This design was run with modified .lib files in place of the original ASAP7 PDK's. Gate delays, capacitances and power were changed (see the excerpt below), so these are not the results of the original ASAP7. The PDK's .lef, .gds and wire RC files are unchanged.

--- src/rtl/sc_random_pkg.sv ---
// Shared definitions for the random row loader: FSM state encoding and the
// default fallback row pattern.
package sc_random_pkg;

    typedef enum logic [1:0] {
        IDLE   = 2'd0,
        SAMPLE = 2'd1,
        HOLD   = 2'd2
    } state_t;

    // Centre two columns lit: always a legal, sparse row.
    localparam logic [7:0] FALLBACK_ROW_DEFAULT = 8'b00011000;

endpackage

--- src/rtl/sc_random_row_loader_if.sv ---
// Row loader bus: random generator input, request/ack handshake and the
// delivered row towards the game/matrix datapath.
interface sc_random_row_loader_if #(
    parameter int DATAWIDTH = 8
);
    logic [DATAWIDTH-1:0] random_data_InBUS;
    logic                 row_req_In;
    logic                 row_ack_In;
    logic [DATAWIDTH-1:0] row_data_OutBUS;
    logic                 row_valid_Out;
    logic                 row_fallback_Out;
    logic [7:0]           row_count_OutBUS;

    // Loader side.
    modport master (
        input  random_data_InBUS,
        input  row_req_In,
        input  row_ack_In,
        output row_data_OutBUS,
        output row_valid_Out,
        output row_fallback_Out,
        output row_count_OutBUS
    );

    // Consumer / environment side.
    modport slave (
        output random_data_InBUS,
        output row_req_In,
        output row_ack_In,
        input  row_data_OutBUS,
        input  row_valid_Out,
        input  row_fallback_Out,
        input  row_count_OutBUS
    );
endinterface

--- src/rtl/sc_random_popcount.sv ---
// Combinational ones counter, width-parameterised for density checks.
module sc_random_popcount #(
    parameter int DATAWIDTH = 8,
    parameter int CNT_W     = $clog2(DATAWIDTH + 1)
) (
    input  logic [DATAWIDTH-1:0] data,
    output logic [CNT_W-1:0]     ones
);

    // Sum every bit of the input word.
    always_comb begin
        ones = '0;
        for (int i = 0; i < DATAWIDTH; i++) begin
            ones = ones + CNT_W'(data[i]);
        end
    end

endmodule

--- src/rtl/sc_random_row_loader.sv ---
// Samples the free-running random byte on request, filters it by ones
// density, and hands the accepted row out over a valid/ack handshake.
// After RETRY_MAX consecutive rejections a fixed fallback row is emitted so
// a request always completes.
module sc_random_row_loader
    import sc_random_pkg::*;
#(
    parameter int                   DATAWIDTH    = 8,
    parameter int                   MIN_ONES     = 1,
    parameter int                   MAX_ONES     = 5,
    parameter int                   RETRY_MAX    = 4,
    parameter logic [DATAWIDTH-1:0] FALLBACK_ROW = DATAWIDTH'(FALLBACK_ROW_DEFAULT)
) (
    input  logic                  SC_RANDOM_CLOCK_50,
    input  logic                  SC_RANDOM_RESET_InHigh,
    sc_random_row_loader_if.master bus
);

    localparam int CNT_W   = $clog2(DATAWIDTH + 1);
    localparam int RETRY_W = $clog2(RETRY_MAX + 1);

    state_t               state;
    state_t               state_next;
    logic [CNT_W-1:0]     ones;
    logic [RETRY_W-1:0]   retry;
    logic                 accept;
    logic                 last_try;

    logic                 retry_clr;
    logic                 retry_inc;
    logic                 load_row;
    logic                 load_fallback;
    logic                 take_ack;

    logic [DATAWIDTH-1:0] row_data;
    logic                 row_valid;
    logic                 row_fallback;
    logic [7:0]           row_count;

    sc_random_popcount #(
        .DATAWIDTH (DATAWIDTH),
        .CNT_W     (CNT_W)
    ) u_popcount (
        .data (bus.random_data_InBUS),
        .ones (ones)
    );

    assign accept   = (ones >= CNT_W'(MIN_ONES)) && (ones <= CNT_W'(MAX_ONES));
    assign last_try = (retry == RETRY_W'(RETRY_MAX - 1));

    // State register.
    always_ff @(posedge SC_RANDOM_CLOCK_50 or posedge SC_RANDOM_RESET_InHigh) begin
        if (SC_RANDOM_RESET_InHigh) state <= IDLE;
        else                        state <= state_next;
    end

    // Next-state decode; a rejected byte keeps us in SAMPLE so the next,
    // already-advanced generator byte is tried on the following cycle.
    always_comb begin
        state_next = state;
        case (state)
            IDLE:    if (bus.row_req_In) state_next = SAMPLE;
            SAMPLE:  if (accept || last_try) state_next = HOLD;
            HOLD:    if (bus.row_ack_In) state_next = bus.row_req_In ? SAMPLE : IDLE;
            default: state_next = IDLE;
        endcase
    end

    // Per-state control strobes for the retry counter and output registers.
    always_comb begin
        retry_clr     = 1'b0;
        retry_inc     = 1'b0;
        load_row      = 1'b0;
        load_fallback = 1'b0;
        take_ack      = 1'b0;
        case (state)
            IDLE: retry_clr = bus.row_req_In;
            SAMPLE: begin
                if (accept)        load_row      = 1'b1;
                else if (last_try) load_fallback = 1'b1;
                else               retry_inc     = 1'b1;
            end
            HOLD: begin
                // Clearing on every ack gives a back-to-back row a fresh budget.
                if (bus.row_ack_In) begin
                    take_ack  = 1'b1;
                    retry_clr = 1'b1;
                end
            end
            default: ;
        endcase
    end

    // Consecutive-rejection counter for the current request.
    always_ff @(posedge SC_RANDOM_CLOCK_50 or posedge SC_RANDOM_RESET_InHigh) begin
        if (SC_RANDOM_RESET_InHigh) retry <= '0;
        else if (retry_clr)         retry <= '0;
        else if (retry_inc)         retry <= retry + RETRY_W'(1);
    end

    // Output row registers and delivered-row counter; row_data keeps its
    // last value after the ack.
    always_ff @(posedge SC_RANDOM_CLOCK_50 or posedge SC_RANDOM_RESET_InHigh) begin
        if (SC_RANDOM_RESET_InHigh) begin
            row_data     <= '0;
            row_valid    <= 1'b0;
            row_fallback <= 1'b0;
            row_count    <= '0;
        end else if (load_row) begin
            row_data     <= bus.random_data_InBUS;
            row_valid    <= 1'b1;
            row_fallback <= 1'b0;
        end else if (load_fallback) begin
            row_data     <= FALLBACK_ROW;
            row_valid    <= 1'b1;
            row_fallback <= 1'b1;
        end else if (take_ack) begin
            row_valid    <= 1'b0;
            row_fallback <= 1'b0;
            row_count    <= row_count + 8'd1;
        end
    end

    assign bus.row_data_OutBUS  = row_data;
    assign bus.row_valid_Out    = row_valid;
    assign bus.row_fallback_Out = row_fallback;
    assign bus.row_count_OutBUS = row_count;

endmodule

--- src/flat_wrapper.sv ---
// flat-port wrapper written by rule: the top's interface ports become plain ports
module sc_random_row_loader_flat import sc_random_pkg::*;
#(
    parameter int                   DATAWIDTH    = 8,
    parameter int                   MIN_ONES     = 1,
    parameter int                   MAX_ONES     = 5,
    parameter int                   RETRY_MAX    = 4,
    parameter logic [DATAWIDTH-1:0] FALLBACK_ROW = DATAWIDTH'(FALLBACK_ROW_DEFAULT)
)
  (SC_RANDOM_CLOCK_50, SC_RANDOM_RESET_InHigh, bus_random_data_InBUS, bus_row_req_In, bus_row_ack_In, bus_row_data_OutBUS, bus_row_valid_Out, bus_row_fallback_Out, bus_row_count_OutBUS);
  sc_random_row_loader_if #(.DATAWIDTH(DATAWIDTH)) bus_i ();
  input  logic SC_RANDOM_CLOCK_50;
  input  logic SC_RANDOM_RESET_InHigh;
  input wire logic [$bits(bus_i.random_data_InBUS)-1:0] bus_random_data_InBUS;
  input wire logic [$bits(bus_i.row_req_In)-1:0] bus_row_req_In;
  input wire logic [$bits(bus_i.row_ack_In)-1:0] bus_row_ack_In;
  output wire logic [$bits(bus_i.row_data_OutBUS)-1:0] bus_row_data_OutBUS;
  output wire logic [$bits(bus_i.row_valid_Out)-1:0] bus_row_valid_Out;
  output wire logic [$bits(bus_i.row_fallback_Out)-1:0] bus_row_fallback_Out;
  output wire logic [$bits(bus_i.row_count_OutBUS)-1:0] bus_row_count_OutBUS;
  assign bus_i.random_data_InBUS = bus_random_data_InBUS;
  assign bus_i.row_req_In = bus_row_req_In;
  assign bus_i.row_ack_In = bus_row_ack_In;
  assign bus_row_data_OutBUS = bus_i.row_data_OutBUS;
  assign bus_row_valid_Out = bus_i.row_valid_Out;
  assign bus_row_fallback_Out = bus_i.row_fallback_Out;
  assign bus_row_count_OutBUS = bus_i.row_count_OutBUS;
  sc_random_row_loader #(.DATAWIDTH(DATAWIDTH), .MIN_ONES(MIN_ONES), .MAX_ONES(MAX_ONES), .RETRY_MAX(RETRY_MAX), .FALLBACK_ROW(FALLBACK_ROW)) u_core (.SC_RANDOM_CLOCK_50(SC_RANDOM_CLOCK_50), .SC_RANDOM_RESET_InHigh(SC_RANDOM_RESET_InHigh), .bus(bus_i));
endmodule
--- config.mk ---
export PLATFORM = asap7
export DESIGN_NAME = sc_random_row_loader_flat
export DESIGN_NICKNAME = d
export VERILOG_FILES = /design/src/rtl/sc_random_pkg.sv /design/src/rtl/sc_random_row_loader_if.sv /design/src/rtl/sc_random_popcount.sv /design/src/rtl/sc_random_row_loader.sv /design/src/flat_wrapper.sv
export SDC_FILE = /design/constraint.sdc
export NUM_CORES = 1
export LEC_CHECK = 0
export BUFFER_PORTS_ARGS = -buffer_cell BUFx3_ASAP7_75t_R
export CORE_MARGIN = 2.5
export CORE_UTILIZATION = 25
export CORNER = TC
export CTS_CLUSTER_SIZE = 16
export DETAILED_ROUTE_END_ITERATION = 10
export PLACE_DENSITY_LB_ADDON = 0.2
export SYNTH_ARGS = -nofsm -noshare
export SYNTH_HDL_FRONTEND = slang
export SYNTH_SLANG_ARGS = --single-unit
export TC_NLDM_LIB_FILES = /design/modified/asap7sc7p5t_AO_RVT_TT_nldm_211120.lib /design/modified/asap7sc7p5t_INVBUF_RVT_TT_nldm_220122.lib /design/modified/asap7sc7p5t_OA_RVT_TT_nldm_211120.lib /design/modified/asap7sc7p5t_SIMPLE_RVT_TT_nldm_211120.lib /design/modified/asap7sc7p5t_SEQ_RVT_TT_nldm_220123.lib
export TNS_END_PERCENT = 100
--- constraint.sdc ---
# times in ps, capacitances in fF
create_clock -name SC_RANDOM_CLOCK_50 -period 610 [get_ports SC_RANDOM_CLOCK_50]
set_clock_uncertainty 5 [all_clocks]
set_input_delay 122 -clock SC_RANDOM_CLOCK_50 [delete_from_list [all_inputs] [get_ports SC_RANDOM_CLOCK_50]]
set_output_delay 122 -clock SC_RANDOM_CLOCK_50 [all_outputs]
set_load 1 [all_outputs]
--- asap7_excerpts/config.mk ---
# Excerpt of asap7/config.mk
# A value set with ?= is a default, which the design's own settings replace.
export DONT_USE_CELLS          = *x1p*_ASAP7* *xp*_ASAP7*
export DONT_USE_CELLS          += SDF* ICG*
export PLACE_DENSITY ?= 0.60
export MIN_ROUTING_LAYER       ?= M2
export MIN_CLK_ROUTING_LAYER   ?= M4
export MAX_ROUTING_LAYER       ?= M7
--- asap7_excerpts/tech.lef ---
# Excerpt of asap7/lef/asap7_tech_1x_201209.lef
LAYER M1
  TYPE ROUTING ;
  DIRECTION VERTICAL ;
  PITCH 0.036 ;
  WIDTH 0.018 ;
END M1
LAYER M2
  TYPE ROUTING ;
  DIRECTION HORIZONTAL ;
  WIDTH 0.018 ;
  PITCH 0.045 0.036 ;
END M2
LAYER M3
  TYPE ROUTING ;
  DIRECTION VERTICAL ;
  PITCH 0.036 ;
  WIDTH 0.018 ;
END M3
LAYER M4
  TYPE ROUTING ;
  DIRECTION HORIZONTAL ;
  PITCH 0.048 ;
  WIDTH 0.024 ;
END M4
LAYER M5
  TYPE ROUTING ;
  DIRECTION VERTICAL ;
  PITCH 0.048 ;
  WIDTH 0.024 ;
END M5
LAYER M6
  TYPE ROUTING ;
  DIRECTION HORIZONTAL ;
  PITCH 0.064 ;
  WIDTH 0.032 ;
END M6
LAYER M7
  TYPE ROUTING ;
  DIRECTION VERTICAL ;
  PITCH 0.064 ;
  WIDTH 0.032 ;
  TYPE ROUTING ;
  DIRECTION VERTICAL ;
END M7
# Excerpt of asap7/lef/asap7sc7p5t_28_R_1x_220121a.lef
SITE asap7sc7p5t
  CLASS CORE ;
  SIZE 0.054 BY 0.270 ;
END asap7sc7p5t
--- asap7_excerpts/setRC.tcl ---
# Excerpt of asap7/setRC.tcl
# kohm/um and fF/um, for estimates until the routed wires are extracted.
set_layer_rc -layer M2 -resistance 4.62311E-02 -capacitance 1.84542E-01
set_layer_rc -layer M3 -resistance 3.63251E-02 -capacitance 1.53955E-01
set_layer_rc -layer M4 -resistance 2.03083E-02 -capacitance 1.89434E-01
set_layer_rc -layer M5 -resistance 1.93005E-02 -capacitance 1.71593E-01
set_layer_rc -layer M6 -resistance 1.18619E-02 -capacitance 1.76146E-01
set_layer_rc -layer M7 -resistance 1.25311E-02 -capacitance 1.47030E-01
set_wire_rc -signal -resistance 3.23151E-02 -capacitance 1.73323E-01
set_wire_rc -clock -resistance 5.13971E-02 -capacitance 1.44549E-01
--- asap7_excerpts/modified/cells.lib ---
/* modified .lib: these are not the original PDK's values */
/* An excerpt, not the whole library; the values are the modified ones that the flow read. It holds,
   for a selection of cell families, the type with the most instances after synthesis of the first
   run. Some cells of the worst setup path after synthesis of the first run are included. Some of
   that path's arcs have their delay table, with only the index points near the path's slews and
   loads. Of an arc's conditions, only those that set its delay on the path are kept. Further tables
   are examples, with their first few index points only. All files have the units and conditions of
   the first. Other cells, attributes and tables are omitted. */
/* /design/modified/asap7sc7p5t_AO_RVT_TT_nldm_211120.lib (modified) */
library (asap7sc7p5t_AO_RVT_TT_nldm_211120) {
  delay_model : table_lookup;
  capacitive_load_unit (1,ff);
  leakage_power_unit : "1pW";
  time_unit : "1ps";
  voltage_unit : "1V";
  input_threshold_pct_fall : 50;
  input_threshold_pct_rise : 50;
  nom_voltage : 0.7;
  output_threshold_pct_fall : 50;
  output_threshold_pct_rise : 50;
  slew_lower_threshold_pct_fall : 10;
  slew_lower_threshold_pct_rise : 10;
  slew_upper_threshold_pct_fall : 90;
  slew_upper_threshold_pct_rise : 90;
  lu_table_template (delay_template_7x7_x1) {
    variable_1 : input_net_transition;
    variable_2 : total_output_net_capacitance;
  }
  cell (AO21x1_ASAP7_75t_R) {
    area : 0.08748;
    leakage_power () {
      value : 64.3065;
    }
    pin (Y) {
      direction : output;
      function : "(A1 * A2) + (B)";
      max_capacitance : 46.08;
    }
    pin (A1) {
      direction : input;
      capacitance : 0.422579;
      rise_capacitance : 0.422579;
      fall_capacitance : 0.416084;
    }
    pin (A2) {
      direction : input;
      capacitance : 0.433215;
      rise_capacitance : 0.433215;
      fall_capacitance : 0.432904;
    }
    pin (B) {
      direction : input;
      capacitance : 0.43376;
      rise_capacitance : 0.429028;
      fall_capacitance : 0.43376;
    }
  }
  cell (AO32x1_ASAP7_75t_R) {
    area : 0.11664;
    pin (Y) {
      direction : output;
      function : "(A1 * A2 * A3) + (B1 * B2)";
      max_capacitance : 46.08;
      timing () {
        related_pin : "B1";
        timing_sense : positive_unate;
        timing_type : combinational;
        when : "(A1 * A2 * !A3 * B2)";
        cell_fall (delay_template_7x7_x1) {
          index_1 ("5, 10");
          index_2 ("1.44, 2.88");
          values ( \
            "45.4337, 53.6718", \
            "47.6277, 55.7241" \
          );
        }
      }
    }
    pin (A1) {
      direction : input;
      capacitance : 0.381823;
      rise_capacitance : 0.378868;
      fall_capacitance : 0.381823;
    }
    pin (A2) {
      direction : input;
      capacitance : 0.316823;
      rise_capacitance : 0.316823;
      fall_capacitance : 0.314018;
    }
    pin (A3) {
      direction : input;
      capacitance : 0.353649;
      rise_capacitance : 0.353649;
      fall_capacitance : 0.350399;
    }
    pin (B1) {
      direction : input;
      capacitance : 0.336719;
      rise_capacitance : 0.336719;
      fall_capacitance : 0.336708;
    }
    pin (B2) {
      direction : input;
      capacitance : 0.304861;
      rise_capacitance : 0.304861;
      fall_capacitance : 0.30056;
    }
  }
}
/* /design/modified/asap7sc7p5t_INVBUF_RVT_TT_nldm_220122.lib (modified) */
library (asap7sc7p5t_INVBUF_RVT_TT_nldm_211120) {
  lu_table_template (delay_template_7x7_x1) {
    variable_1 : input_net_transition;
    variable_2 : total_output_net_capacitance;
  }
  power_lut_template (power_template_7x7_x1) {
    variable_1 : input_transition_time;
    variable_2 : total_output_net_capacitance;
  }
  cell (BUFx2_ASAP7_75t_R) {
    area : 0.0729;
    leakage_power () {
      value : 87.3126;
    }
    pin (Y) {
      direction : output;
      function : "A";
      max_capacitance : 92.16;
      timing () {
        related_pin : "A";
        timing_sense : positive_unate;
        timing_type : combinational;
        cell_rise (delay_template_7x7_x1) {
          index_1 ("5, 10, 20");
          index_2 ("1.44, 2.88");
          values ( \
            "17.6533, 21.1095", \
            "19.5063, 22.89", \
            "22.8739, 26.2805" \
          );
        }
      }
    }
    pin (A) {
      direction : input;
      capacitance : 0.560993;
      rise_capacitance : 0.560993;
      fall_capacitance : 0.560941;
    }
  }
  cell (INVx1_ASAP7_75t_R) {
    area : 0.04374;
    leakage_power () {
      value : 37.3459;
    }
    pin (Y) {
      direction : output;
      function : "!A";
      max_capacitance : 46.08;
      timing () {
        related_pin : "A";
        timing_sense : negative_unate;
        timing_type : combinational;
        cell_rise (delay_template_7x7_x1) {
          index_1 ("5, 10");
          index_2 ("0.72, 1.44");
          values ( \
            "9.04837, 12.892", \
            "11.3962, 15.2168" \
          );
        }
      }
      internal_power () {
        related_pin : "A";
        rise_power (power_template_7x7_x1) {
          index_1 ("5, 10");
          index_2 ("0.72, 1.44, 2.88");
          values ( \
            "0.121576, 0.124757, 0.126906", \
            "0.116237, 0.119238, 0.120157" \
          );
        }
      }
    }
    pin (A) {
      direction : input;
      capacitance : 0.545537;
      rise_capacitance : 0.545537;
      fall_capacitance : 0.545289;
    }
  }
}
/* /design/modified/asap7sc7p5t_OA_RVT_TT_nldm_211120.lib (modified) */
library (asap7sc7p5t_OA_RVT_TT_nldm_211120) {
  lu_table_template (delay_template_7x7_x1) {
    variable_1 : input_net_transition;
    variable_2 : total_output_net_capacitance;
  }
  power_lut_template (power_template_7x7_x1) {
    variable_1 : input_transition_time;
    variable_2 : total_output_net_capacitance;
  }
  cell (OA21x2_ASAP7_75t_R) {
    area : 0.10206;
    leakage_power () {
      value : 90.6892;
    }
    pin (Y) {
      direction : output;
      function : "(A1 * B) + (A2 * B)";
      max_capacitance : 92.16;
      timing () {
        related_pin : "A1";
        timing_sense : positive_unate;
        timing_type : combinational;
        cell_rise (delay_template_7x7_x1) {
          index_1 ("5, 10");
          index_2 ("1.44, 2.88, 5.76");
          values ( \
            "23.1384, 27.184, 34.2057", \
            "24.8068, 28.8496, 35.8626" \
          );
        }
      }
      internal_power () {
        related_pin : "B";
        when : "(!A1 * A2)";
        rise_power (power_template_7x7_x1) {
          index_1 ("5, 10, 20");
          index_2 ("1.44, 2.88");
          values ( \
            "0.144171, 0.151138", \
            "0.141097, 0.147854", \
            "0.137624, 0.140752" \
          );
        }
      }
    }
    pin (A1) {
      direction : input;
      capacitance : 0.560231;
      rise_capacitance : 0.552616;
      fall_capacitance : 0.560231;
    }
    pin (A2) {
      direction : input;
      capacitance : 0.59074;
      rise_capacitance : 0.589763;
      fall_capacitance : 0.59074;
    }
    pin (B) {
      direction : input;
      capacitance : 0.578381;
      rise_capacitance : 0.578381;
      fall_capacitance : 0.570762;
    }
  }
}
/* /design/modified/asap7sc7p5t_SIMPLE_RVT_TT_nldm_211120.lib (modified) */
library (asap7sc7p5t_SIMPLE_RVT_TT_nldm_211120) {
  lu_table_template (delay_template_7x7_x1) {
    variable_1 : input_net_transition;
    variable_2 : total_output_net_capacitance;
  }
  cell (AND2x2_ASAP7_75t_R) {
    area : 0.08748;
    leakage_power () {
      value : 115.335;
    }
    pin (Y) {
      direction : output;
      function : "(A * B)";
      max_capacitance : 92.16;
    }
    pin (A) {
      direction : input;
      capacitance : 0.376994;
      rise_capacitance : 0.376994;
      fall_capacitance : 0.36668;
    }
    pin (B) {
      direction : input;
      capacitance : 0.410531;
      rise_capacitance : 0.410299;
      fall_capacitance : 0.410531;
    }
  }
  cell (AND4x1_ASAP7_75t_R) {
    area : 0.10206;
    pin (Y) {
      direction : output;
      function : "(A * B * C * D)";
      max_capacitance : 46.08;
      timing () {
        related_pin : "C";
        timing_sense : positive_unate;
        timing_type : combinational;
        cell_fall (delay_template_7x7_x1) {
          index_1 ("40, 80");
          index_2 ("0.72, 1.44, 2.88");
          values ( \
            "21.9094, 24.2325, 28.3942", \
            "28.178, 30.6191, 34.897" \
          );
        }
      }
    }
    pin (A) {
      direction : input;
      capacitance : 0.463804;
      rise_capacitance : 0.462901;
      fall_capacitance : 0.463804;
    }
    pin (B) {
      direction : input;
      capacitance : 0.430966;
      rise_capacitance : 0.430966;
      fall_capacitance : 0.422112;
    }
    pin (C) {
      direction : input;
      capacitance : 0.428457;
      rise_capacitance : 0.428457;
      fall_capacitance : 0.41815;
    }
    pin (D) {
      direction : input;
      capacitance : 0.442868;
      rise_capacitance : 0.442868;
      fall_capacitance : 0.432746;
    }
  }
  cell (FAx1_ASAP7_75t_R) {
    area : 0.20412;
    leakage_power () {
      value : 106.094;
    }
    pin (CON) {
      direction : output;
      function : "(!A * !B) + (!A * !CI) + (!B * !CI)";
      max_capacitance : 46.08;
      timing () {
        related_pin : "B";
        timing_sense : negative_unate;
        timing_type : combinational;
        when : "(!A * CI)";
        cell_rise (delay_template_7x7_x1) {
          index_1 ("5, 10");
          index_2 ("1.44, 2.88, 5.76");
          values ( \
            "34.2227, 48.8506, 77.7688", \
            "35.9451, 50.6778, 79.6736" \
          );
        }
      }
    }
    pin (SN) {
      direction : output;
      function : "(A * B * !CI) + (A * !B * CI) + (!A * B * CI) + (!A * !B * !CI)";
      max_capacitance : 46.08;
    }
    pin (A) {
      direction : input;
      capacitance : 1.33368;
      rise_capacitance : 1.331;
      fall_capacitance : 1.33368;
    }
    pin (B) {
      direction : input;
      capacitance : 1.4576;
      rise_capacitance : 1.45698;
      fall_capacitance : 1.4576;
    }
    pin (CI) {
      direction : input;
      capacitance : 1.09096;
      rise_capacitance : 1.08938;
      fall_capacitance : 1.09096;
    }
  }
  cell (NAND2x1_ASAP7_75t_R) {
    area : 0.08748;
    leakage_power () {
      value : 49.2672;
    }
    pin (Y) {
      direction : output;
      function : "(!A) + (!B)";
      max_capacitance : 46.08;
      timing () {
        related_pin : "A";
        timing_sense : negative_unate;
        timing_type : combinational;
        cell_rise (delay_template_7x7_x1) {
          index_1 ("5, 10");
          index_2 ("0.72, 1.44, 2.88");
          values ( \
            "16.8109, 21.6129, 30.9789", \
            "19.5899, 24.5495, 33.8842" \
          );
        }
      }
    }
    pin (A) {
      direction : input;
      capacitance : 0.762441;
      rise_capacitance : 0.762441;
      fall_capacitance : 0.734558;
    }
    pin (B) {
      direction : input;
      capacitance : 0.762555;
      rise_capacitance : 0.761409;
      fall_capacitance : 0.762555;
    }
  }
  cell (NOR2x1_ASAP7_75t_R) {
    area : 0.08748;
    leakage_power () {
      value : 31.1839;
    }
    pin (Y) {
      direction : output;
      function : "(!A * !B)";
      max_capacitance : 46.08;
    }
    pin (A) {
      direction : input;
      capacitance : 0.771047;
      rise_capacitance : 0.742082;
      fall_capacitance : 0.771047;
    }
    pin (B) {
      direction : input;
      capacitance : 0.783229;
      rise_capacitance : 0.783229;
      fall_capacitance : 0.781327;
    }
  }
  cell (NOR3x1_ASAP7_75t_R) {
    area : 0.16038;
    pin (Y) {
      direction : output;
      function : "(!A * !B * !C)";
      max_capacitance : 46.08;
      timing () {
        related_pin : "C";
        timing_sense : negative_unate;
        timing_type : combinational;
        cell_rise (delay_template_7x7_x1) {
          index_1 ("20, 40, 80");
          index_2 ("2.88, 5.76, 11.52");
          values ( \
            "22.108, 32.3663, 52.7865", \
            "25.695, 36.1818, 56.5812", \
            "30.6562, 42.404, 63.5976" \
          );
        }
      }
    }
    pin (A) {
      direction : input;
      capacitance : 1.0132;
      rise_capacitance : 1.0132;
      fall_capacitance : 1.01083;
    }
    pin (B) {
      direction : input;
      capacitance : 0.984222;
      rise_capacitance : 0.944767;
      fall_capacitance : 0.984222;
    }
    pin (C) {
      direction : input;
      capacitance : 0.951104;
      rise_capacitance : 0.907483;
      fall_capacitance : 0.951104;
    }
  }
  cell (OR4x1_ASAP7_75t_R) {
    area : 0.10206;
    leakage_power () {
      value : 71.9498;
    }
    pin (Y) {
      direction : output;
      function : "(A) + (B) + (C) + (D)";
      max_capacitance : 46.08;
      timing () {
        related_pin : "A";
        timing_sense : positive_unate;
        timing_type : combinational;
        cell_rise (delay_template_7x7_x1) {
          index_1 ("5, 10, 20");
          index_2 ("0.72, 1.44, 2.88");
          values ( \
            "15.1161, 18.5497, 25.0714", \
            "17.0144, 20.4317, 26.9595", \
            "20.2791, 23.6984, 30.2347" \
          );
        }
      }
    }
    pin (A) {
      direction : input;
      capacitance : 0.500787;
      rise_capacitance : 0.500787;
      fall_capacitance : 0.497698;
    }
    pin (B) {
      direction : input;
      capacitance : 0.463558;
      rise_capacitance : 0.454502;
      fall_capacitance : 0.463558;
    }
    pin (C) {
      direction : input;
      capacitance : 0.460133;
      rise_capacitance : 0.451104;
      fall_capacitance : 0.460133;
    }
    pin (D) {
      direction : input;
      capacitance : 0.476475;
      rise_capacitance : 0.466025;
      fall_capacitance : 0.476475;
    }
  }
  cell (TIEHIx1_ASAP7_75t_R) {
    area : 0.04374;
    leakage_power () {
      value : 0.429648;
    }
    pin (H) {
      direction : output;
      function : "1";
    }
  }
  cell (XNOR2x2_ASAP7_75t_R) {
    area : 0.16038;
    leakage_power () {
      value : 111.172;
    }
    pin (Y) {
      direction : output;
      function : "(A * B) + (!A * !B)";
      max_capacitance : 92.16;
      timing () {
        related_pin : "A";
        timing_sense : positive_unate;
        timing_type : combinational;
        when : "B";
        cell_rise (delay_template_7x7_x1) {
          index_1 ("5, 10, 20");
          index_2 ("1.44, 2.88, 5.76");
          values ( \
            "35.0802, 41.0005, 51.1676", \
            "36.9299, 42.8494, 53.0184", \
            "40.5313, 46.4312, 56.5624" \
          );
        }
      }
    }
    pin (A) {
      direction : input;
      capacitance : 0.729491;
      rise_capacitance : 0.726295;
      fall_capacitance : 0.729491;
    }
    pin (B) {
      direction : input;
      capacitance : 0.705261;
      rise_capacitance : 0.705261;
      fall_capacitance : 0.626827;
    }
  }
}
/* /design/modified/asap7sc7p5t_SEQ_RVT_TT_nldm_220123.lib (modified) */
library (asap7sc7p5t_SEQ_RVT_TT_nldm_220123) {
  lu_table_template (delay_template_7x7) {
    variable_1 : input_net_transition;
    variable_2 : total_output_net_capacitance;
  }
  power_lut_template (passive_power_template_7x1) {
    variable_1 : input_transition_time;
  }
  cell (DFFASRHQNx1_ASAP7_75t_R) {
    area : 0.37908;
    leakage_power () {
      value : 115.422;
    }
    pin (QN) {
      direction : output;
      function : "IQN";
      max_capacitance : 46.08;
      timing () {
        related_pin : "CLK";
        timing_sense : non_unate;
        timing_type : rising_edge;
        cell_rise (delay_template_7x7) {
          index_1 ("5, 10, 20");
          index_2 ("0.72, 1.44, 2.88");
          values ( \
            "80.0062, 88.0973, 101.402", \
            "82.6967, 90.7851, 104.099", \
            "87.9311, 96.0465, 109.346" \
          );
        }
      }
    }
    pin (CLK) {
      direction : input;
      capacitance : 0.337916;
      rise_capacitance : 0.337916;
      fall_capacitance : 0.3366;
      internal_power () {
        when : "(!D * !RESETN * !SETN * !QN)";
        rise_power (passive_power_template_7x1) {
          index_1 ("5, 10, 20");
          values ( \
            "0.272354, 0.26939, 0.264413" \
          );
        }
      }
    }
    pin (D) {
      direction : input;
      capacitance : 0.410026;
      rise_capacitance : 0.410026;
      fall_capacitance : 0.407891;
    }
    pin (RESETN) {
      direction : input;
      capacitance : 0.540047;
      rise_capacitance : 0.540047;
      fall_capacitance : 0.538247;
    }
    pin (SETN) {
      direction : input;
      capacitance : 0.787999;
      rise_capacitance : 0.786385;
      fall_capacitance : 0.787999;
    }
    ff (IQN,IQNN) {
      clear : "!SETN";
      clocked_on : "CLK";
      next_state : "!D";
      preset : "!RESETN";
    }
  }
}
The following results are with the modified .lib, not the original.
* Use of the excerpt's cells after synthesis of the first run
Cells by type:
- INVx1 | number 30, area 1.312 µm²
- DFFASRHQNx1 | number 23, area 8.719 µm²
- OA21x2 | number 11, area 1.123 µm²
- OR4x1 | number 10, area 1.021 µm²
- AND2x2 | number 10, area 0.875 µm²
- BUFx2 | number 5, area 0.364 µm²
- XNOR2x2 | number 4, area 0.642 µm²
- AO21x1 | number 4, area 0.350 µm²
- NAND2x1 | number 4, area 0.350 µm²
- FAx1 | number 3, area 0.612 µm²
- AO32x1 | number 2, area 0.233 µm²
- NOR2x1 | number 2, area 0.175 µm²
- NOR3x1 | number 1, area 0.160 µm²
- AND4x1 | number 1, area 0.102 µm²
- TIEHIx1 | number 1, area 0.044 µm²
- types not in the excerpt (12) | number 22, area 2.595 µm²
- all cells | number 133, area 18.677 µm²

* Cell delays on the worst setup path before layout of the first run
OpenSTA, ideal clock, no wires.
Launch: kind input to register, input arrival 122.0 ps
Arc by arc:
- FAx1 | arc B to CON, edge in and out fall to rise, input transition 0.0 ps, load 1.84 fF, arc delay 36.6 ps
- FAx1 | arc CON to SN, edge in and out rise to fall, input transition 66.9 ps, load 1.09 fF, arc delay 32.5 ps
- FAx1 | arc CI to SN, edge in and out fall to fall, input transition 40.7 ps, load 1.09 fF, arc delay 70.4 ps
- FAx1 | arc CI to CON, edge in and out fall to rise, input transition 51.4 ps, load 2.06 fF, arc delay 56.7 ps
- FAx1 | arc CON to SN, edge in and out rise to fall, input transition 80.0 ps, load 1.99 fF, arc delay 44.6 ps
- AND4x1 | arc C to Y, edge in and out fall to fall, input transition 71.3 ps, load 0.34 fF, arc delay 25.5 ps
- AO32x1 | arc B1 to Y, edge in and out fall to fall, input transition 6.6 ps, load 2.62 fF, arc delay 52.9 ps
- NOR3x1 | arc C to Y, edge in and out fall to rise, input transition 35.7 ps, load 5.52 fF, arc delay 34.5 ps
- AO221x1 | arc C to Y, edge in and out rise to rise, input transition 55.3 ps, load 0.56 fF, arc delay 44.2 ps
- BUFx2 | arc A to Y, edge in and out rise to rise, input transition 17.9 ps, load 0.41 fF, arc delay 19.7 ps
At the end point: data arrival time 539.5 ps, data required time 576.2 ps, path slack 36.7 ps

The following results are with the modified .lib, not the original.
==> results of run 1 <==
[state kept, by name, summed over array words and instances (netlist names)]
register and cells:
u_core.retry 3, u_core.bus.row_fallback_Out 1, u_core.state 2, u_core.bus.row_valid_Out 1
u_core.bus.row_count_OutBUS 8, u_core.bus.row_data_OutBUS 8
[stage by stage]
step	hold slack [ps]	worst slack (ps)	utilization, %	power [mW]	setup TNS, ps
2_1_floorplan	93.78	36.68	-	0.1623	0
3_3_place_gp	97.68	-1.667	33.68	0.2036	-2.593
3_5_place_dp	97.52	-15.67	33.68	0.2034	-23.20
4_1_cts	80.42	47.89	34.08	0.2216	0
5_1_grt	79.09	19.05	34.08	0.2290	0
6_report	82.28	42.17	34.08	0.2176	0
[layout make-up]
cell class                 count  area (sq um)
sequential                    23         8.719
fill                         381         47.37
tap                           62         1.808
tie                           23         1.006
multi-input combinational     73         8.179
clock buffer                   3        0.2187
inverter                      31         1.371
timing repair buffer          35         3.120
clock inverter                 1       0.07290
[Yosys cell counts (2+ instances only)]
library cell / number
AND2x2: 10
AND3x1: 2
AO21x1: 4
AO32x1: 2
BUFx2: 5
DFFASRHQNx1: 23
FAx1: 3
INVx1: 30
NAND2x1: 4
NOR2x1: 2
OA211x2: 2
OA21x2: 11
OA221x2: 2
OAI21x1: 3
OR3x1: 6
OR4x1: 10
XNOR2x2: 4
[where the power goes]
part           internal, mW  total (mW)  switching, mW
registers            0.0723      0.0839         0.0117
clock network       0.00640      0.0182         0.0118
logic                0.0699       0.115         0.0456
[worst min-delay path by stage]
stage | start | end | cells after the start
floorplan | u_core.bus.row_count_OutBUS[6] | u_core.bus.row_count_OutBUS[6] | 2
global placement | u_core.bus.row_count_OutBUS[7] | u_core.bus.row_count_OutBUS[7] | 2
detailed placement | u_core.bus.row_count_OutBUS[6] | u_core.bus.row_count_OutBUS[6] | 2
CTS | bus_row_ack_In | u_core.state[1] | 3
global route | bus_row_ack_In | u_core.state[1] | 3
finish | bus_row_ack_In | u_core.state[1] | 3
[cell families after synthesis]
| logic type | count (synthesis) |
|---|---|
| buffers and inverters | 36 |
| XOR/XNOR | 5 |
| AO/OA/AOI/OAI | 27 |
| adder cells (fa/ha/maj) | 3 |
| other | 1 |
| AND/OR/NAND/NOR | 38 |
| flip-flops | 23 |
[critical path: cells and delay by family]
family,cells,cell delay (ps)
AOI/OAI and AO/OA,3,93
and+or+nand+nor,1,29
buffers and inverters,3,70
adders and majority gates,3,264
[cells in the final DEF, fill, tap and decap left out, types with 2 or more instances in the layout]
master / n
OA211x2: 2
BUFx2: 3
OR4x1: 10
OR3x1: 6
AO32x1: 2
NAND2x1: 4
XNOR2x2: 4
AND3x1: 2
TIEHIx1: 23
OA221x2: 2
AND2x2: 10
FAx1: 3
AO21x1: 4
NOR2x1: 2
DFFASRHQNx1: 23
BUFx3: 34
OAI21x1: 3
INVx1: 30
OA21x2: 11
[layer usage]
metal  vias up  global-route usage [%]  wire length [microns]
M1         517                       -                      -
M2         749                   5.872                    169
M3          49                   4.928                    181
M4          13                   1.019                     36
M5           0                   1.259                     19
M6           0                       0                      0
M7           -                       0                      0
==> metrics.md, run 1 <==
| Metric | Value |
|---|---|
| Maximum VDD drop | `0.001468 V` |
| H-tree levels | `1` |
| Maximum clock rate | `roughly 1800 MHz` |
| N_diodes | `0` |
| Vias in the first global route | `between 1000 and 1500` |
| NumNets Final | `around 210` |
| GPL Wtd Cong | `0.5079` |
| Max-slew headroom | `between 30% and 40%` |
| DRC errors left | `0` |
| Critical-path cell list | `BUFx3, FAx1, FAx1, FAx1, AND4x1, AO32x1, BUFx3, OA21x2, BUFx3, OAI22x1` |
| Yosys cell types | `27` |
| RR Endpoint | `u_core.bus.row_count_OutBUS[7]` |
| Vias after detailed routing | `1328` |
| P&R area growth vs syn | `31.15%` |
| Clk buf depth | `2` |
| Tcrit/Tclk final | `a little over 90%` |
| Largest net degree at the start of global routing | `24` |
| Post-synth top area cell | `DFFASRHQNx1` |
| Critical path origin | `bus_random_data_InBUS[1]` |
| Clk Latency, worst-skew pair | `between 40 and 50 ps` |
| Ratio of cells with drive above 1 in the final layout | `37.04%` |
| R2R cell count | `5` |
| Synth Flop Type | `DFFASRHQNx1` |
| Crit path launch type | `input pin` |
| Initial DRT Pass Iterations | `4` |
| Xor/xnor share of the synthesized area | `around 4.4%` |
| Pleak | `between 9 and 10 nW` |
| Syn Area/Cell | `between 0.1 and 0.15 sq um` |
| Area fraction in compound gates after synthesis | `16.94%` |
| Final wirelength | `405 microns` |
| Post-synthesis sequential area ratio | `between 40% and 50%` |
| Mapped Area | `between 15 and 20 sq um` |
| IO buf count | `29` |
| PostCTS Resize Cnt | `0` |
| Synth Warn # | `1` |
| Ys async rst share | `100.0%` |
| Minimum clock period | `between 500 and 600 ps` |
| Fraction of the mapped netlist area in simple logic gates | `roughly a fifth` |
| Power Density | `between 8000 and 9000 mW/mm^2` |
| Largest family of logic cells by synthesized area | `simple AND/OR/NAND/NOR gates` |
| Max stage delay on crit path | `110 ps` |
| Clock tree sinks | `23` |
| WL per Instance | `1.614 microns` |
| RSZ-0062 raised after global routing | `false` |
| CTS Root Cell | `BUFx2` |
| Max-Cap Viols | `0` |
| Num rows | `31` |
| Slew Viols, Final | `0` |
| Dominant cells by area after synthesis | `DFFASRHQNx1, INVx1, OA21x2, OR4x1, AND2x2` |
| Final cell count without fillers | `between 200 and 300` |
| First-pass GRT wire length | `between 600 and 700 microns` |
| FF-to-FF setup slack | `about 240 ps` |
| CTS clock-pin slew for the worst setup and hold paths | `35 ps` |
| CORE AREA | `between 70 and 80 sq um` |
| I/O Pins | `30` |
| Crit Path Max Fanout | `12` |
| ANT nets after route | `0` |
| Status | `completed` |
| Grt ovf | `0` |
| Starting density of the core | `about a quarter` |
| Seq cells post-synth | `23` |
| Hold_buf cts | `0` |
| Total GRT Usage | `about 2.7%` |
| Vias per inst | `5.291` |
| Num CTS Buffers | `3` |
| Syn Inst Count | `about 130` |
| Top cell type's share of synthesized area | `between 40% and 50%` |
| Adder-Cell Fraction of Synth Area | `roughly 3.3%` |
| Worst Hold Class | `input pin to flip-flop` |
| Die area | `186.1 sq um` |
| Die H | `roughly 14 microns` |
| Drt initial violations | `18` |
| Placed instance count | `247` |
| Worst EP required | `just over 600 ps` |
| Critical path data arrival time | `~580 ps` |
| CTS tree | `done` |
| Final setup vio count | `0` |
| Worst reg2reg startpoint | `u_core.state[0]` |
| Crit path to | `u_core.state[1]` |
| Cell area after layout | `between 20 and 25 sq um` |
| Die Span X | `between 10 and 15 microns` |
| Crit. End Element | `flip-flop` |
| Dpl cell area | `24.20 sq um` |
| Post-CTS setup buffers | `0` |
| Dpl hpwl | `~320 microns` |
| Worst Tran Pin Value | `about 210 ps` |
| Highest-delay cell along the critical path | `FAx1` |
| Final Hold Fails | `0` |
| Crit Path Category | `input pin to flip-flop` |
No activity file was read; power rests on OpenSTA's default activity.
==> run 2, diff against run 1 <==
SYNTH_HIERARCHICAL = 1   (was default)
SYNTH_MINIMUM_KEEP_SIZE = 0   (was default)
The following results are with the modified .lib, not the original.
==> metrics.md, run 2 <==
| Metric | Value |
|---|---|
| N_diodes | `0 (unchanged)` |
| H-tree levels | `1 (unchanged)` |
| Synth Flop Type | `DFFASRHQNx1` |
| Num CTS Buffers | `3 (unchanged)` |
| Vias per inst | `5.012 (-5.3%)` |
| Die Span X | `13.63 microns (-0.12%)` |
| I/O Pins | `30 (unchanged)` |
| Crit Path Max Fanout | `8 (-4)` |
| WL per Instance | `1.580 microns (-2.1%)` |
| Mapped Area | `18.60 sq um (-0.39%)` |
| Status | `completed` |
| Crit path launch type | `input pin` |
| Clock tree sinks | `23 (unchanged)` |
| Post-synthesis sequential area ratio | `46.87% (+0.18 points)` |
| Max-slew headroom | `35.48% (+0.35 points)` |
| Critical path data arrival time | `564 ps (-17 ps)` |
| Tcrit/Tclk final | `89.98% (-3.1 points)` |
| Total power | `0.2171 mW (-0.24%)` |
| CTS Root Cell | `BUFx2` |
| CTS clock-pin slew for the worst setup and hold paths | `35 ps (about the same)` |
| Dominant cells by area after synthesis | `DFFASRHQNx1, INVx1, AO32x1, FAx1, BUFx2` |
| P&R area growth vs syn | `28.06%` |
| Most common cell in the netlist | `INVx1` |
| Synth cell count leaders | `INVx1, DFFASRHQNx1, BUFx2` |
| Hold WS | `77.84 ps (-4.441 ps)` |
| Dpl cell area | `23.55 sq um (-2.7%)` |
| CTS tree | `done` |
| Ratio of cells with drive above 1 in the final layout | `31.49% (-5.5 points)` |
| Maximum clock rate | `1822 MHz (+3.5%)` |
| Top cell type's share of synthesized area | `46.87% (+0.18 points)` |
| Ys async rst share | `100.0% (unchanged)` |
| Clk buf depth | `2 (unchanged)` |
| Largest net degree at the start of global routing | `24 (unchanged)` |
| Most frequent cells in the layout | `BUFx3, INVx1, DFFASRHQNx1, TIEHIx1, AO32x1` |
| ANT nets after route | `0 (unchanged)` |
| Maximum VDD drop | `0.001524 V (+3.8%)` |
| Grt ovf | `0 (unchanged)` |
| Final setup vio count | `0 (unchanged)` |
| Power Density | `9112 mW/mm^2 (+2.6%)` |
| Dpl hpwl | `309.6 microns (-3.7%)` |
| GPL Wtd Cong | `0.5022 (-1.1%)` |
| Synth Warn # | `34 (+33)` |
| Slew Viols, Final | `0 (unchanged)` |
| Vias in the first global route | `1197 (-2.8%)` |
| Syn Area/Cell | `0.1409 sq um (+0.36%)` |
| Post-synth top area cell | `DFFASRHQNx1` |
| CORE AREA | `71.86 sq um (unchanged)` |
| Drt initial violations | `24 (+6)` |
| Post-CTS setup buffers | `0 (unchanged)` |
| Pleak | `8.333 nW (-9.2%)` |
| Hold_buf cts | `0 (unchanged)` |
| Layout Utilization | `33.15% (-0.93 points)` |
| Worst Hold Class | `input pin to flip-flop` |
| PostCTS Resize Cnt | `0 (unchanged)` |
| RSZ-0062 raised after global routing | `false` |
| DRC errors left | `0 (unchanged)` |
| Clk Latency, worst-skew pair | `48 ps (about the same)` |
| Worst Tran Pin Value | `206.5 ps (-1.120 ps)` |
| NumNets Final | `198 (-3.4%)` |
| Seq cells post-synth | `23 (unchanged)` |
| Total negative slack | `0 ps (unchanged)` |
| Initial DRT Pass Iterations | `3 (-1)` |
| Starting density of the core | `25.89% (-0.10 points)` |
| Syn Inst Count | `132 (-0.75%)` |
| Yosys cell types | `29 (+7.4%)` |
| Crit Path Category | `input pin to flip-flop` |
| Final Hold Fails | `0 (unchanged)` |
| Die area | `185.7 sq um (-0.25%)` |
| IO buf count | `29 (unchanged)` |
| First-pass GRT wire length | `602 microns (-5.5%)` |
| Worst EP required | `625 ps (+2 ps)` |
| Crit. End Element | `flip-flop` |
| Die H | `13.63 microns (-0.12%)` |
| Minimum clock period | `548.9 ps (-18.94 ps)` |
| Num rows | `31 (unchanged)` |
| Total GRT Usage | `2.587% (-0.087 points)` |
| Max-Cap Viols | `0 (unchanged)` |
| Vias after detailed routing | `1218 (-8.3%)` |
| Final wirelength | `384 microns (-5.2%)` |
| Cell area after layout | `23.82 sq um (-2.7%)` |
## run 2: stage by stage
step	std cells	worst slack, ps
CTS	243	58.45
global placement	239	2.204
detailed placement	239	-5.055
global route	243	32.77
finish	243	61.11
floorplan	154	0.4225
## run 2: kinds of logic after synthesis
group,Yosys count,synth area share (%)
buffers and inverters,45,12.70
and+or+nand+nor,30,15.75
xor gates and xnor gates,8,7.132
adders and majority gates,4,4.389
DFF,23,46.87
other,1,0.2351
AOI/OAI and AO/OA,21,12.93
## run 2: worst max-delay path, stage by stage
cell and delay (ps):
BUFx3 15, INVx1 12, FAx1 63, INVx1 23
FAx1 37, FAx1 84, INVx1 31, AND4x1 34
NOR2x2 13, AO21x1 37, NOR2x1 19, OAI21x1 25
BUFx3 29, AOI22x1 19
## run 2: power by group
part / switching, mW / internal, mW
combinational: 0.0473 / 0.0675
clock: 0.0119 / 0.00615
sequential: 0.0130 / 0.0712
total: 0.0722 / 0.145
## run 2: path summary, 6_finish.rpt
check / startpoint / end / slack, ps / cells past startpoint
max: bus_random_data_InBUS[1] / u_core/bus.row_data_OutBUS[3] / 61 / 14
min: bus_random_data_InBUS[3] / u_core/bus.row_data_OutBUS[3] / 78 / 3
max reg2reg: u_core/bus.row_count_OutBUS[0] / u_core/bus.row_count_OutBUS[7] / 276 / 4
min reg2reg: u_core/bus.row_valid_Out / u_core/bus.row_valid_Out / 79 / 1
max in group asynchronous: SC_RANDOM_RESET_InHigh / u_core/bus.row_count_OutBUS[6] / 470 / 2
min in group asynchronous: SC_RANDOM_RESET_InHigh / u_core/bus.row_data_OutBUS[3] / 89 / 2
## run 2: routing by layer
| layer | vias up | part of all wire [%] | routed length, microns | GRT usage, % |
|---|---|---|---|---|
| M1 | 476 | - | - | - |
| M2 | 674 | 39 | 148 | 5.389 |
| M3 | 56 | 42 | 160 | 4.468 |
| M4 | 12 | 15 | 59 | 2.276 |
| M5 | 0 | 3.9 | 15 | 0.6406 |
| M6 | 0 | 0 | 0 | 0 |
| M7 | - | 0 | 0 | 0 |
## run 2: cell type report
class	instances	area (sq um)
fillers	374	48.04
flip-flops and latches	23	8.719
multi-input cells	63	7.480
repair buffers	33	2.945
well taps	62	1.808
inverters	35	1.589
tie cells	23	1.006
clock buffers	3	0.2187
clock inverters	1	0.05832
